## config.mk

```make
export PLATFORM = ihp-sg13g2
export DESIGN_NAME = axil_reg_slave
export DESIGN_NICKNAME = d
export VERILOG_FILES = /design/src/rtl/axil_reg_pkg.sv /design/src/rtl/axil_reg_core.sv /design/src/rtl/axil_reg_slave.sv
export SDC_FILE = /design/constraint.sdc
export NUM_CORES = 1
export LEC_CHECK = 0
export ABC_CLOCK_PERIOD_IN_PS = 2500
export BUFFER_PORTS_ARGS = -buffer_cell sg13g2_buf_2
export CORE_ASPECT_RATIO = 1.5
export CORE_MARGIN = 20
export CORE_UTILIZATION = 45
export DETAILED_ROUTE_END_ITERATION = 10
export GPL_ROUTABILITY_DRIVEN = 0
export PLACE_DENSITY_LB_ADDON = 0.2
export RECOVER_POWER = 25
export SYNTH_ARGS = -nofsm -noshare
export SYNTH_HDL_FRONTEND = slang
export SYNTH_SLANG_ARGS = --single-unit
```

## constraint.sdc

```tcl
create_clock -name s_axi_aclk -period 2.5 [get_ports s_axi_aclk]
set_clock_uncertainty 0.1 [all_clocks]
set_input_delay 0.125 -clock s_axi_aclk [delete_from_list [all_inputs] [get_ports s_axi_aclk]]
set_output_delay 0.125 -clock s_axi_aclk [all_outputs]
set_load 0.01 [all_outputs]
```

## src/rtl/axil_reg_pkg.sv

```systemverilog
// Shared constants and FSM state types for the AXI4-Lite register slave.
//   RESP_*  : AXI response codes
//   OFF_*   : word offsets (addr[3:2]) inside the 16-byte window
//   wr_state_t / rd_state_t : write and read channel FSM states
//   strb_mask : expands a 4-bit byte strobe to a 32-bit bit mask
package axil_reg_pkg;

  localparam logic [2:0] RESP_OKAY   = 3'd0;
  localparam logic [2:0] RESP_SLVERR = 3'd2;

  localparam logic [1:0] OFF_CTRL   = 2'd0;
  localparam logic [1:0] OFF_DATA   = 2'd1;
  localparam logic [1:0] OFF_STATUS = 2'd2;
  localparam logic [1:0] OFF_ACC    = 2'd3;

  typedef enum logic {W_IDLE, W_RESP} wr_state_t;
  typedef enum logic {R_IDLE, R_DATA} rd_state_t;

  function automatic logic [31:0] strb_mask(input logic [3:0] strb);
    logic [31:0] m;
    for (int b = 0; b < 4; b++) m[b*8 +: 8] = {8{strb[b]}};
    return m;
  endfunction

endpackage

```

## src/rtl/axil_reg_core.sv

```systemverilog
// Register file behind the AXI-Lite slave: CTRL, DATA, STATUS counters, ACC.
//   wr_en/wr_off/wr_data/wr_strb/wr_ok : write commit (one cycle pulse);
//                                        state changes only when wr_ok
//   rd_en/rd_off/rd_ok                 : read handshake, bumps rd_cnt when rd_ok
//   rd_data                            : combinational read mux of current state
module axil_reg_core
  import axil_reg_pkg::*;
(
  input  logic        clk,
  input  logic        rst_n,
  input  logic        wr_en,
  input  logic [1:0]  wr_off,
  input  logic [31:0] wr_data,
  input  logic [3:0]  wr_strb,
  input  logic        wr_ok,
  input  logic        rd_en,
  input  logic [1:0]  rd_off,
  input  logic        rd_ok,
  output logic [31:0] rd_data
);

  logic [31:0] ctrl_q, ctrl_d;
  logic [31:0] data_q, data_d;
  logic [31:0] acc_q, acc_d;
  logic [15:0] wr_cnt_q, wr_cnt_d;
  logic [15:0] rd_cnt_q, rd_cnt_d;
  logic [31:0] mask;

  always_comb begin
    ctrl_d   = ctrl_q;
    data_d   = data_q;
    acc_d    = acc_q;
    wr_cnt_d = wr_cnt_q;
    rd_cnt_d = rd_cnt_q;
    mask     = strb_mask(wr_strb);
    if (wr_en && wr_ok) begin
      wr_cnt_d = wr_cnt_q + 16'd1;
      case (wr_off)
        OFF_CTRL: begin
          // ACC_CLR is a pulse: never stored, always reads back 0
          ctrl_d = ((ctrl_q & ~mask) | (wr_data & mask)) & ~32'h2;
          if (wr_data[1] && wr_strb[0]) acc_d = '0;
        end
        OFF_DATA: begin
          data_d = (data_q & ~mask) | (wr_data & mask);
          if (ctrl_q[0]) acc_d = acc_q + data_d;
        end
        default: ;
      endcase
    end
    if (rd_en && rd_ok) rd_cnt_d = rd_cnt_q + 16'd1;
  end

  always_ff @(posedge clk or negedge rst_n) begin
    if (!rst_n) begin
      ctrl_q   <= '0;
      data_q   <= '0;
      acc_q    <= '0;
      wr_cnt_q <= '0;
      rd_cnt_q <= '0;
    end else begin
      ctrl_q   <= ctrl_d;
      data_q   <= data_d;
      acc_q    <= acc_d;
      wr_cnt_q <= wr_cnt_d;
      rd_cnt_q <= rd_cnt_d;
    end
  end

  // Reads see pre-update state, so STATUS returns its pre-increment value and
  // a read racing a write commit returns the old contents.
  always_comb begin
    case (rd_off)
      OFF_CTRL:   rd_data = ctrl_q;
      OFF_DATA:   rd_data = data_q;
      OFF_STATUS: rd_data = {wr_cnt_q, rd_cnt_q};
      default:    rd_data = acc_q;
    endcase
  end

endmodule

```

## src/rtl/axil_reg_slave.sv

```systemverilog
// AXI4-Lite slave exposing a 4-word register window at BASE_ADDR.
//   s_axi_aclk/s_axi_aresetn : clock, async active-low reset
//   AW/W/B                   : write channel, one outstanding write
//   AR/R                     : read channel, one outstanding read
// Write and read channels run independent FSMs; registers live in axil_reg_core.
module axil_reg_slave
  import axil_reg_pkg::*;
#(
  parameter int                    DATA_WIDTH = 32,
  parameter int                    ADDR_WIDTH = 8,
  parameter int                    RESP_WIDTH = 3,
  parameter logic [ADDR_WIDTH-1:0] BASE_ADDR  = 8'h00
) (
  input  logic                    s_axi_aclk,
  input  logic                    s_axi_aresetn,
  input  logic [ADDR_WIDTH-1:0]   s_axi_awaddr,
  input  logic                    s_axi_awvalid,
  output logic                    s_axi_awready,
  input  logic [DATA_WIDTH-1:0]   s_axi_wdata,
  input  logic [DATA_WIDTH/8:0]   s_axi_wstrb,
  input  logic                    s_axi_wvalid,
  output logic                    s_axi_wready,
  output logic [RESP_WIDTH-1:0]   s_axi_bresp,
  output logic                    s_axi_bvalid,
  input  logic                    s_axi_bready,
  input  logic [ADDR_WIDTH-1:0]   s_axi_araddr,
  input  logic                    s_axi_arvalid,
  output logic                    s_axi_arready,
  output logic [DATA_WIDTH-1:0]   s_axi_rdata,
  output logic [RESP_WIDTH-1:0]   s_axi_rresp,
  output logic                    s_axi_rvalid,
  input  logic                    s_axi_rready
);

  wr_state_t wr_state_q;
  rd_state_t rd_state_q;

  logic                  awready_q, wready_q, bvalid_q;
  logic [RESP_WIDTH-1:0] bresp_q;
  logic                  aw_got_q, w_got_q;
  logic [ADDR_WIDTH-1:0] awaddr_q;
  logic [31:0]           wdata_q;
  logic [3:0]            wstrb_q;

  logic                  arready_q, rvalid_q;
  logic [DATA_WIDTH-1:0] rdata_q;
  logic [RESP_WIDTH-1:0] rresp_q;

  logic                  aw_hs, w_hs, ar_hs, wr_commit;
  logic [ADDR_WIDTH-1:0] wr_addr;
  logic [31:0]           wr_data;
  logic [3:0]            wr_strb;
  logic                  wr_hit, wr_ok, rd_hit;
  logic [31:0]           core_rdata;
  logic                  unused;

  assign aw_hs = awready_q && s_axi_awvalid;
  assign w_hs  = wready_q  && s_axi_wvalid;
  assign ar_hs = arready_q && s_axi_arvalid;

  // The beat arriving this cycle bypasses its holding register so the commit
  // happens on the same edge as the second handshake.
  always_comb begin
    wr_addr   = aw_got_q ? awaddr_q : s_axi_awaddr;
    wr_data   = w_got_q  ? wdata_q  : s_axi_wdata[31:0];
    wr_strb   = w_got_q  ? wstrb_q  : s_axi_wstrb[3:0];
    wr_commit = (wr_state_q == W_IDLE) && (aw_got_q || aw_hs) && (w_got_q || w_hs);
    wr_hit    = wr_addr[ADDR_WIDTH-1:4] == BASE_ADDR[ADDR_WIDTH-1:4];
    wr_ok     = wr_hit && !wr_addr[3];
    rd_hit    = s_axi_araddr[ADDR_WIDTH-1:4] == BASE_ADDR[ADDR_WIDTH-1:4];
  end

  assign unused = ^{s_axi_wstrb[DATA_WIDTH/8], wr_addr[1:0], s_axi_araddr[1:0]};

  axil_reg_core u_core (
    .clk     (s_axi_aclk),
    .rst_n   (s_axi_aresetn),
    .wr_en   (wr_commit),
    .wr_off  (wr_addr[3:2]),
    .wr_data (wr_data),
    .wr_strb (wr_strb),
    .wr_ok   (wr_ok),
    .rd_en   (ar_hs),
    .rd_off  (s_axi_araddr[3:2]),
    .rd_ok   (rd_hit),
    .rd_data (core_rdata)
  );

  // Write FSM. Readies reset low and rise on the first edge after release.
  always_ff @(posedge s_axi_aclk or negedge s_axi_aresetn) begin
    if (!s_axi_aresetn) begin
      wr_state_q <= W_IDLE;
      awready_q  <= 1'b0;
      wready_q   <= 1'b0;
      aw_got_q   <= 1'b0;
      w_got_q    <= 1'b0;
      awaddr_q   <= '0;
      wdata_q    <= '0;
      wstrb_q    <= '0;
      bvalid_q   <= 1'b0;
      bresp_q    <= '0;
    end else begin
      case (wr_state_q)
        W_IDLE: begin
          if (wr_commit) begin
            wr_state_q <= W_RESP;
            bvalid_q   <= 1'b1;
            bresp_q    <= wr_ok ? RESP_WIDTH'(RESP_OKAY) : RESP_WIDTH'(RESP_SLVERR);
            awready_q  <= 1'b0;
            wready_q   <= 1'b0;
            aw_got_q   <= 1'b0;
            w_got_q    <= 1'b0;
          end else begin
            if (aw_hs) begin
              aw_got_q  <= 1'b1;
              awaddr_q  <= s_axi_awaddr;
              awready_q <= 1'b0;
            end else if (!aw_got_q) begin
              awready_q <= 1'b1;
            end
            if (w_hs) begin
              w_got_q  <= 1'b1;
              wdata_q  <= s_axi_wdata[31:0];
              wstrb_q  <= s_axi_wstrb[3:0];
              wready_q <= 1'b0;
            end else if (!w_got_q) begin
              wready_q <= 1'b1;
            end
          end
        end
        W_RESP: begin
          if (s_axi_bready) begin
            wr_state_q <= W_IDLE;
            bvalid_q   <= 1'b0;
            awready_q  <= 1'b1;
            wready_q   <= 1'b1;
          end
        end
        default: wr_state_q <= W_IDLE;
      endcase
    end
  end

  // Read FSM.
  always_ff @(posedge s_axi_aclk or negedge s_axi_aresetn) begin
    if (!s_axi_aresetn) begin
      rd_state_q <= R_IDLE;
      arready_q  <= 1'b0;
      rvalid_q   <= 1'b0;
      rdata_q    <= '0;
      rresp_q    <= '0;
    end else begin
      case (rd_state_q)
        R_IDLE: begin
          if (ar_hs) begin
            rd_state_q <= R_DATA;
            arready_q  <= 1'b0;
            rvalid_q   <= 1'b1;
            rdata_q    <= rd_hit ? DATA_WIDTH'(core_rdata) : '0;
            rresp_q    <= rd_hit ? RESP_WIDTH'(RESP_OKAY) : RESP_WIDTH'(RESP_SLVERR);
          end else begin
            arready_q <= 1'b1;
          end
        end
        R_DATA: begin
          if (s_axi_rready) begin
            rd_state_q <= R_IDLE;
            rvalid_q   <= 1'b0;
            arready_q  <= 1'b1;
          end
        end
        default: rd_state_q <= R_IDLE;
      endcase
    end
  end

  assign s_axi_awready = awready_q;
  assign s_axi_wready  = wready_q;
  assign s_axi_bvalid  = bvalid_q;
  assign s_axi_bresp   = bresp_q;
  assign s_axi_arready = arready_q;
  assign s_axi_rvalid  = rvalid_q;
  assign s_axi_rdata   = rdata_q;
  assign s_axi_rresp   = rresp_q;

endmodule

```

==> flow_metrics.env, run 1 <==
export IMPL_metal2_length_um=24500
export IMPL_startpoint_type="flip-flop"
export IMPL_synth_seq_area_share=0.4679
export IMPL_final_cell_mix="buf_1, dfrbpq_1, mux2_1, o21ai_1, nand2_1"
export IMPL_ioPinCount=103
export IMPL_avgViaCountPerCell=6.283
export IMPL_clk_transition_reported_paths_ns=0.03
export IMPL_utilization=0.5424
export IMPL_area_growth_synth_to_final_pct=18.68
export IMPL_leakagePower_nw=1551
export IMPL_violations="negative setup slack"
export IMPL_grt_usage=0.08352
export IMPL_n_tap_cell=0
export IMPL_nFillCells=2679
export IMPL_rsz0062_at_grt="true"
export IMPL_outcome="finished, violations left"
export IMPL_dpl_hpwl_um=34040
export IMPL_grt_pass1_wl_um=68350
export IMPL_post_route_period_util=1.031
export IMPL_crit_fanout=5
export IMPL_synthTopCellsByArea="dfrbpq_1, mux2_1, mux4_1"
export IMPL_netlist_area_leader_share=0.4679
export IMPL_setup_tns_ns=-0.2936
export IMPL_dieArea_um2=69060
export IMPL_std_cell_rows=71
export IMPL_drive_gt1_frac=0.09884
export IMPL_grt_pass1_vias=10100
export IMPL_clkLatencyLatePin_ns=0.31
export IMPL_syn_area_per_cell_um2=17.79
export IMPL_max_freq_mhz=387.9
export IMPL_grt_ovfl_total=0
export IMPL_coreArea_um2=48570
export IMPL_finalSetupViolCount=6
export IMPL_slowest_delay_ns=0.23
export IMPL_wl_metal3_um=18270
export IMPL_syn_cell_area_um2=22200
export IMPL_drc=0
export IMPL_vdd_drop_max_v=0.01370
export IMPL_cts_num_sinks=212
export IMPL_firstDrtPassIters=4
export IMPL_synth_area_leader_cell="dfrbpq_1"
export IMPL_layout_commonest_cell="buf_1"
export IMPL_nets=1618
export IMPL_cap_viol_max_count=0
export IMPL_p_total_mw=11.88
export IMPL_wl_metal4_um=1051
export IMPL_p_per_area_nw_per_um2=450.8
export IMPL_cp_arrival_ns=2.66
export IMPL_die_h_um=312.0
export IMPL_end_kind="flip-flop"
export IMPL_cp_top_family="compound AO/OA/AOI/OAI gates"
export IMPL_place_area_um2=23960
export IMPL_io_buffer_count=93
export IMPL_num_vias=9789
export IMPL_start_util=0.4571
export IMPL_cts_buffer_depth=3
export IMPL_drv_fanout=0
export IMPL_drtAntennaViolNets=0
export IMPL_synth_seq_cells=212
export IMPL_grt_antenna_before_repair=0
export IMPL_cts_htree_levels=2
export IMPL_required_ns=2.58
export IMPL_dieWidth_um=221.3
export IMPL_multiInputGateArea_um2=10530
export IMPL_drtIter0Drc=382
export IMPL_grt_max_degree=9
export IMPL_routed_wl_um=43830
export IMPL_cts_buffers=32
export IMPL_synth_cell_types=36
export IMPL_diodes=0
export IMPL_register_area_um2=10390
export IMPL_crit_buf_inv=4
export IMPL_period_minus_slack_ns=2.578
export IMPL_fin_area_um2=26340
export IMPL_worst_slack_ns=-0.07832
export IMPL_slew_violations=0
export IMPL_hold_viol_final=0
export IMPL_path_class="flip-flop to flip-flop"
export IMPL_path_cells="mux2_1 > mux2_2 > nor2_1 > a221oi_1 > a221oi_1 > buf_2 > o21ai_1 > a21o_1 > o21ai_1 > buf_4 > buf_1 > o21ai_1 > buf_2 > o21ai_1 > and4_1 > nand3_1 > a22oi_1"
export IMPL_cts_tree="built"
export IMPL_hp_class="input port to flip-flop"
export IMPL_critPathSlowestCell="dfrbpq_2"
export IMPL_crit_top_cell="o21ai_1"
export IMPL_worstMarginPinSlew_ns=0.6455
export IMPL_maxSlewHeadroom=0.7426
export IMPL_wl_per_cell_um=28.13
export IMPL_synthCells=1248
export IMPL_root_buffer="buf_8"
export IMPL_yosysWarnings=1
## worst reg2reg max path: cells and delay by family (launching register included)
| kind | cells | stage delay [ns] |
|---|---|---|
| mux | 2 | 0.36 |
| simple gates | 3 | 0.37 |
| buf+inv | 4 | 0.45 |
| flops | 1 | 0.23 |
| compound gates | 8 | 0.95 |
## where the power goes
group          switching (mW)  internal (mW)
Clock                    1.01           1.77
Combinational            1.39           1.63
Sequential              0.396           5.69
Total                    2.79           9.08
## repair_timing
item / 4_1_cts / 5_1_grt
resized for setup: 7 / 26
endpoints found under the hold margin: 73 / 0
pin swaps: 16 / 30
hold buffers: 47 / 0
setup buffers: 9 / 11
endpoints found under the setup margin: 13 / 29
cloned: 0 / 0
## sequential cells by signal (all words and copies together) (netlist names), 4 cells and up
register / cells
u_core.rd_cnt_q: 16
u_core.wr_cnt_q: 16
u_core.ctrl_q: 31
awaddr_q: 6
u_core.data_q: 32
wstrb_q: 4
wdata_q: 32
u_core.acc_q: 32
s_axi_rdata: 32
## per-layer routing
layer   part of all wire  GRT usage
Metal3              0.42     0.1258
Metal2              0.56     0.2173
Metal4             0.024          0
Metal5                 0          0
## kinds of logic after synthesis
logic type	Yosys count	synth area share
flops	212	0.4679
mux	194	0.1865
simple gates	332	0.1284
other cells	1	0.0003270
xor+xnor	58	0.03793
compound gates	261	0.1162
buf+inv	190	0.06278
## metrics by stage
step	std cells	worst slack [ns]	hold slack (ns)
finish	1558	-0.07832	0.04591
global route	1558	-0.2724	0.02080
CTS	1548	-0.1007	0.01577
detailed placement	1459	-0.2286	0.1734
global placement	1459	-0.1558	0.1707
floorplan	1251	-0.05836	0.09882
## layout make-up
cell class | instances | area share
Clock inverter | 1 | 0.0004133
Inverter | 83 | 0.01736
Timing Repair Buffer | 380 | 0.1345
Multi-Input combinational cell | 845 | 0.3995
Clock buffer | 33 | 0.05269
Tie cell | 4 | 0.001102
Sequential cell | 212 | 0.3944
## Yosys cell counts
library cell and n:
buf_2 7, nor2_1 54, or2_1 7, nand3b_1 7
a21oi_1 65, or4_1 3, xor2_1 19, and4_1 2
nor4_1 7, buf_16 2, mux4_1 31, inv_2 1
a22oi_1 48, and2_1 40, buf_1 89, tielo 1
o21ai_1 120, or3_1 2, dfrbpq_1 212, mux2_1 163
inv_1 82, nor2_2 1, nor3_1 25, nand3_1 25
xnor2_1 39, nand2_1 112, nor2b_1 10, nor4_2 1
buf_4 8, a21oi_2 1, and3_1 11, nand4_1 7
nand2b_1 18, a21o_1 15, buf_8 1, a221oi_1 12
## path summary, 6_finish.rpt
| path | startpoint | end | slack [ns] | cells past startpoint |
|---|---|---|---|---|
| worst max-delay path | wstrb_q[0] | u_core.acc_q[22] | -0.08 | 17 |
| worst min-delay path | s_axi_wstrb[1] | wstrb_q[1] | 0.05 | 3 |
| worst max register to register | wstrb_q[0] | u_core.acc_q[22] | -0.08 | 17 |
| worst min register to register | u_core.ctrl_q[23] | u_core.ctrl_q[23] | 0.18 | 2 |
| max in group asynchronous | s_axi_aresetn | s_axi_rdata[11] | 1.04 | 5 |
| min in group asynchronous | s_axi_aresetn | wdata_q[31] | 0.46 | 2 |
No activity file was read; power rests on OpenSTA's default activity.
==> run 2, diff against run 1 <==
--- a/config.mk
+++ b/config.mk
@@ -7,7 +7,7 @@
 export LEC_CHECK = 0
 export ABC_CLOCK_PERIOD_IN_PS = 2500
 export BUFFER_PORTS_ARGS = -buffer_cell sg13g2_buf_2
-export CORE_ASPECT_RATIO = 1.5
+export CORE_ASPECT_RATIO = 0.5
 export CORE_MARGIN = 20
 export CORE_UTILIZATION = 45
 export DETAILED_ROUTE_END_ITERATION = 10
==> flow_metrics.env, run 2 (same netlist as run 1, synthesis figures left out) <==
export IMPL_outcome="finished, violations left"
export IMPL_violations="negative setup slack"
export IMPL_leakagePower_nw=1481
export IMPL_post_route_period_util=1.052
export IMPL_slowest_delay_ns=0.23
export IMPL_coreArea_um2=47460
export IMPL_hold_ws_ns=0.05010
export IMPL_drive_gt1_frac=0.1008
export IMPL_cts_htree_levels=2
export IMPL_dieArea_um2=69770
export IMPL_drtAntennaViolNets=0
export IMPL_die_h_um=197.0
export IMPL_startpoint_type="flip-flop"
export IMPL_multiInputGateArea_um2=10530
export IMPL_grt_ovfl_total=0
export IMPL_seqPwrFrac=0.501
export IMPL_path_cells="buf_8 > mux2_1 > mux2_2 > a21oi_2 > buf_1 > nor3_1 > a221oi_1 > buf_1 > o21ai_1 > a21o_1 > o21ai_1 > buf_4 > buf_8 > o21ai_1 > buf_2 > o21ai_1 > and4_1 > nand3_1 > a22oi_1"
export IMPL_routed_wl_um=45290
export IMPL_startpoint="wstrb_q[0]"
export IMPL_r2r_start="wstrb_q[0]"
export IMPL_area_growth_synth_to_final_pct=19.67
export IMPL_p_per_area_nw_per_um2=457.2
export IMPL_io_buffer_count=93
export IMPL_cap_viol_max_count=0
export IMPL_power_switching_mw=2.889
export IMPL_pwr_share_clk=0.244
export IMPL_slew_violations=0
export IMPL_dieWidth_um=354.1
export IMPL_hp_class="input port to flip-flop"
export IMPL_cts_num_sinks=212
export IMPL_crit_fanout=5
export IMPL_dp_slack_ns=-0.1839
export IMPL_grt_usage=0.08339
export IMPL_cts_tree="built"
export IMPL_end_kind="flip-flop"
export IMPL_nets=1647
export IMPL_n_tap_cell=0
export IMPL_hold_viol_final=0
export IMPL_worst_slack_ns=-0.1311
export IMPL_clk_transition_reported_paths_ns=0.03
export IMPL_drc=0
export IMPL_crit_top_cell="o21ai_1"
export IMPL_register_area_um2=10390
export IMPL_internal_power_mw=9.254
export IMPL_nFillCells=2533
export IMPL_wl_per_cell_um=28.54
export IMPL_required_ns=2.52
export IMPL_maxSlewHeadroom=0.8292
export IMPL_crit_buf_inv=6
export IMPL_cp_top_family="compound AO/OA/AOI/OAI gates"
export IMPL_diodes=0
export IMPL_std_cell_rows=40
export IMPL_start_util=0.4677
export IMPL_grt_pass1_vias=10444
export IMPL_final_cell_mix="buf_1, dfrbpq_1, mux2_1, o21ai_1, nand2_1"
export IMPL_ioPinCount=103
export IMPL_vdd_drop_max_v=0.007211
export IMPL_avgViaCountPerCell=6.228
export IMPL_clkLatencyLatePin_ns=0.25
export IMPL_root_buffer="buf_16"
export IMPL_max_freq_mhz=380.1
export IMPL_grt_max_degree=9
export IMPL_drtIter0Drc=413
export IMPL_power_frac_comb=0.255
export IMPL_grt_pass1_wl_um=70990
export IMPL_cp_arrival_ns=2.65
export IMPL_cts_buffer_depth=3
export IMPL_rsz0062_at_grt="true"
export IMPL_switching_share=0.2379
export IMPL_finalSetupViolCount=10
export IMPL_path_class="flip-flop to flip-flop"
export IMPL_grt_antenna_before_repair=0
export IMPL_firstDrtPassIters=5
export IMPL_layout_commonest_cell="buf_1"
export IMPL_critPathSlowestCell="dfrbpq_2"
export IMPL_drv_fanout=0
export IMPL_hp_start="s_axi_wvalid"
export IMPL_cts_buffers=32
export IMPL_period_minus_slack_ns=2.631
export IMPL_num_vias=9884
export IMPL_worstMarginPinSlew_ns=0.4283
export IMPL_dpl_hpwl_um=35100
==> run 2: cell count changes in the layout (fill, tap and decap cells not counted), moves of 3 or more <==
cell,previous run,this run
buf_8,14,10
buf_4,5,2
dlygate4sd3_1,47,36
buf_16,29,34
buf_1,242,280
nor3_2,5,2
buf_2,76,80
nor3_1,20,23
nor2_1,50,45
nor2_2,5,10
==> run 2: per-layer routing <==
layer	up-vias	GRT usage	wire, µm
Metal4	0	0	665
Metal1	5223	-	-
Metal2	4537	0.1985	23860
Metal5	-	0	0
Metal3	124	0.1410	20760
==> run 2: final timing paths <==
kind,to,slack [ns],cells past startpoint
max,u_core.acc_q[22],-0.13,19
min,s_axi_wready,0.05,4
max reg2reg,u_core.acc_q[22],-0.13,19
min reg2reg,u_core.rd_cnt_q[15],0.18,1
max in group asynchronous,u_core.wr_cnt_q[15],1.27,4
min in group asynchronous,u_core.acc_q[2],0.24,1
==> run 2: power by group through the flow <==
stage	Sequential, mW	Combinational [mW]	Clock (mW)
detailed placement	6.12	2.89	0
global placement	6.10	2.83	0
global route	6.15	3.39	3.12
floorplan	5.97	2.16	0
CTS	6.08	3.03	2.99
finish	6.08	3.10	2.97
==> run 2: final cells by class <==
class                      instances  area share
timing repair buffer             409      0.1376
multi-input combinational        845      0.3963
inverter                          83     0.01708
tie                                4    0.001093
clock buffer                      33     0.05635
sequential                       212      0.3912
clock inverter                     1   0.0004098
==> run 2: metrics by stage <==
step	TNS (ns)	util	instance area [µm²]	total power, mW	instances
final	-0.6225	0.5597	26560	12.14	1587
after detailed placement	-0.8087	0.5083	24120	9.006	1493
after CTS	-0.6800	0.5568	26430	12.10	1576
after global routing	-3.201	0.5597	26560	12.66	1587
after global placement	-0.4163	0.5083	24120	8.922	1493
after floorplan	-0.06098	-	22230	8.126	1251
==> run 2: timing repair <==
item,CTS,global route
hold buffers,36,0
setup endpoints to repair,9,23
endpoints found under the hold margin,54,0
gates resized for setup,14,27
pin swaps,24,34
gates cloned,0,0
setup buffers,19,16
==> run 2: worst register-to-register path, stage delays in order, from the launching register on <==
cell	delay [ns]
dfrbpq_2	0.23
buf_8	0.10
mux2_1	0.16
mux2_2	0.15
a21oi_2	0.08
buf_1	0.09
nor3_1	0.04
a221oi_1	0.18
buf_1	0.12
o21ai_1	0.09
a21o_1	0.17
o21ai_1	0.12
buf_4	0.13
buf_8	0.07
o21ai_1	0.10
buf_2	0.11
o21ai_1	0.08
and4_1	0.17
nand3_1	0.08
a22oi_1	0.10
==> run 3, diff against run 2 <==
--- a/config.mk
+++ b/config.mk
@@ -7,7 +7,6 @@
 export LEC_CHECK = 0
 export ABC_CLOCK_PERIOD_IN_PS = 2500
 export BUFFER_PORTS_ARGS = -buffer_cell sg13g2_buf_2
-export CORE_ASPECT_RATIO = 0.5
 export CORE_MARGIN = 20
 export CORE_UTILIZATION = 45
 export DETAILED_ROUTE_END_ITERATION = 10
==> flow_metrics.env, run 3 (same netlist as run 1, synthesis figures left out) <==
export IMPL_outcome="finished, violations left"
export IMPL_violations="negative setup slack"
export IMPL_cts_tree="built"
export IMPL_r2r_start="wstrb_q[0]"
export IMPL_clk_transition_reported_paths_ns=0.03
export IMPL_std_cell_rows=58
export IMPL_hp_class="input port to flip-flop"
export IMPL_dieWidth_um=262.1
export IMPL_start_util=0.4566
export IMPL_dpl_hpwl_um=34700
export IMPL_coreArea_um2=48620
export IMPL_slew_violations=0
export IMPL_layout_commonest_cell="buf_1"
export IMPL_io_buffer_count=93
export IMPL_diodes=0
export IMPL_maxSlewHeadroom=0.8461
export IMPL_post_route_period_util=1.095
export IMPL_period_minus_slack_ns=2.737
export IMPL_clkLatencyLatePin_ns=0.31
export IMPL_firstDrtPassIters=4
export IMPL_p_per_area_nw_per_um2=444.5
export IMPL_finalSetupViolCount=12
export IMPL_grt_max_degree=9
export IMPL_vdd_drop_max_v=0.008774
export IMPL_die_h_um=262.1
export IMPL_n_tap_cell=0
export IMPL_routed_wl_um=45330
export IMPL_drive_gt1_frac=0.1304
export IMPL_required_ns=2.57
export IMPL_drtIter0Drc=449
export IMPL_crit_fanout=4
export IMPL_cp_arrival_ns=2.81
export IMPL_hold_viol_final=0
export IMPL_startpoint_type="flip-flop"
export IMPL_multiInputGateArea_um2=10520
export IMPL_cts_buffers=32
export IMPL_register_area_um2=10390
export IMPL_ioPinCount=103
export IMPL_grt_usage=0.08539
export IMPL_worst_slack_ns=-0.2373
export IMPL_r2r_setup_slack_ns=-0.24
export IMPL_p_total_mw=11.91
export IMPL_drv_fanout=0
export IMPL_worstMarginPinSlew_ns=0.3858
export IMPL_dp_cells=1480
export IMPL_max_freq_mhz=365.3
export IMPL_dieArea_um2=68690
export IMPL_wl_per_cell_um=28.28
export IMPL_cts_buffer_depth=3
export IMPL_fin_cells=1603
export IMPL_root_buffer="buf_8"
export IMPL_num_vias=10019
export IMPL_grt_pass1_wl_um=70830
export IMPL_cap_viol_max_count=0
export IMPL_hp_start="s_axi_wdata[9]"
export IMPL_nFillCells=2619
export IMPL_avgViaCountPerCell=6.250
export IMPL_worst_r2r_path_depth=20
export IMPL_area_growth_synth_to_final_pct=20.74
export IMPL_grt_ovfl_total=0
export IMPL_end_kind="flip-flop"
export IMPL_drtAntennaViolNets=0
export IMPL_nets=1663
export IMPL_cts_htree_levels=2
export IMPL_grt_antenna_before_repair=0
export IMPL_path_class="flip-flop to flip-flop"
export IMPL_leakagePower_nw=1545
export IMPL_hold_depth=3
export IMPL_rsz0062_at_grt="true"
export IMPL_hold_end="wdata_q[9]"
export IMPL_grt_pass1_vias=10555
export IMPL_drc=0
export IMPL_r2r_end="u_core.acc_q[31]"
export IMPL_cts_num_sinks=212
export IMPL_final_cell_mix="buf_1, dfrbpq_1, mux2_1, buf_2, o21ai_1"
[run 3: cell count changes in the layout (fill, tap and decap cells not counted), moves of 6 or more]
cell / before / now
buf_8: 10 / 20
buf_1: 280 / 232
buf_16: 34 / 28
buf_2: 80 / 127
dlygate4sd3_1: 36 / 44
[run 3: worst max-delay path by stage]
stage | from | end | cells after the start | slack (ns)
after floorplan | wstrb_q[0] | u_core.acc_q[31] | 17 | -0.06
after global routing | wstrb_q[0] | u_core.acc_q[30] | 21 | -0.38
final | wstrb_q[0] | u_core.acc_q[31] | 20 | -0.24
after CTS | wstrb_q[0] | u_core.acc_q[30] | 20 | -0.07
after global placement | s_axi_wstrb[0] | u_core.acc_q[31] | 17 | -0.11
after detailed placement | wstrb_q[0] | u_core.acc_q[31] | 17 | -0.26
[run 3: layout make-up]
type                    instances  share of cell area
inverters                      83             0.01693
clock inverters                 1           0.0004062
tie cells                       4            0.001083
flip-flops and latches        212              0.3877
multi-input cells             845              0.3925
repair buffers                425              0.1496
clock buffers                  33             0.05179
[run 3: repair_timing]
item	in CTS	in global routing
gates resized for setup	18	25
hold endpoints to repair	68	0
setup buffers	33	16
setup endpoints to repair	10	19
gates cloned	0	0
pin swaps	20	29
hold buffers	44	0
[run 3: critical path: stages (launching register included)]
cell,delay [ns]
dfrbpq_2,0.21
buf_8,0.08
mux2_1,0.16
mux2_1,0.15
buf_1,0.09
a21oi_2,0.08
a221oi_1,0.11
buf_1,0.10
a221oi_1,0.15
buf_2,0.13
o21ai_1,0.08
a21o_1,0.14
buf_1,0.07
o21ai_1,0.08
buf_2,0.10
a22oi_1,0.10
nor4_2,0.13
buf_2,0.13
mux2_1,0.18
nor4_2,0.16
a21oi_2,0.07
[run 3: layer usage]
| metal | track usage | wire length, µm |
|---|---|---|
| Metal2 | 0.2050 | 23460 |
| Metal3 | 0.1421 | 20950 |
| Metal4 | 0.001009 | 908 |
| Metal5 | 0 | 0 |
[run 3: per-stage QoR]
stage          utilization  instance area [µm²]  hold WS, ns  setup TNS (ns)  worst slack, ns
4_1_cts             0.5460                26540     0.002811         -0.2323         -0.07109
6_report            0.5512                26800      0.01836          -1.344          -0.2373
5_1_grt             0.5512                26800     0.005809          -4.029          -0.3785
3_3_place_gp        0.4953                24080       0.1703         -0.2834          -0.1055
3_5_place_dp        0.4953                24080       0.1754          -1.337          -0.2592
2_1_floorplan            -                22230      0.09882        -0.06098         -0.05836
[run 3: where the power goes]
group / internal, mW / switching, mW
clock: 1.77 / 1.00
sequential: 5.69 / 0.400
combinational: 1.63 / 1.42
total: 9.09 / 2.83
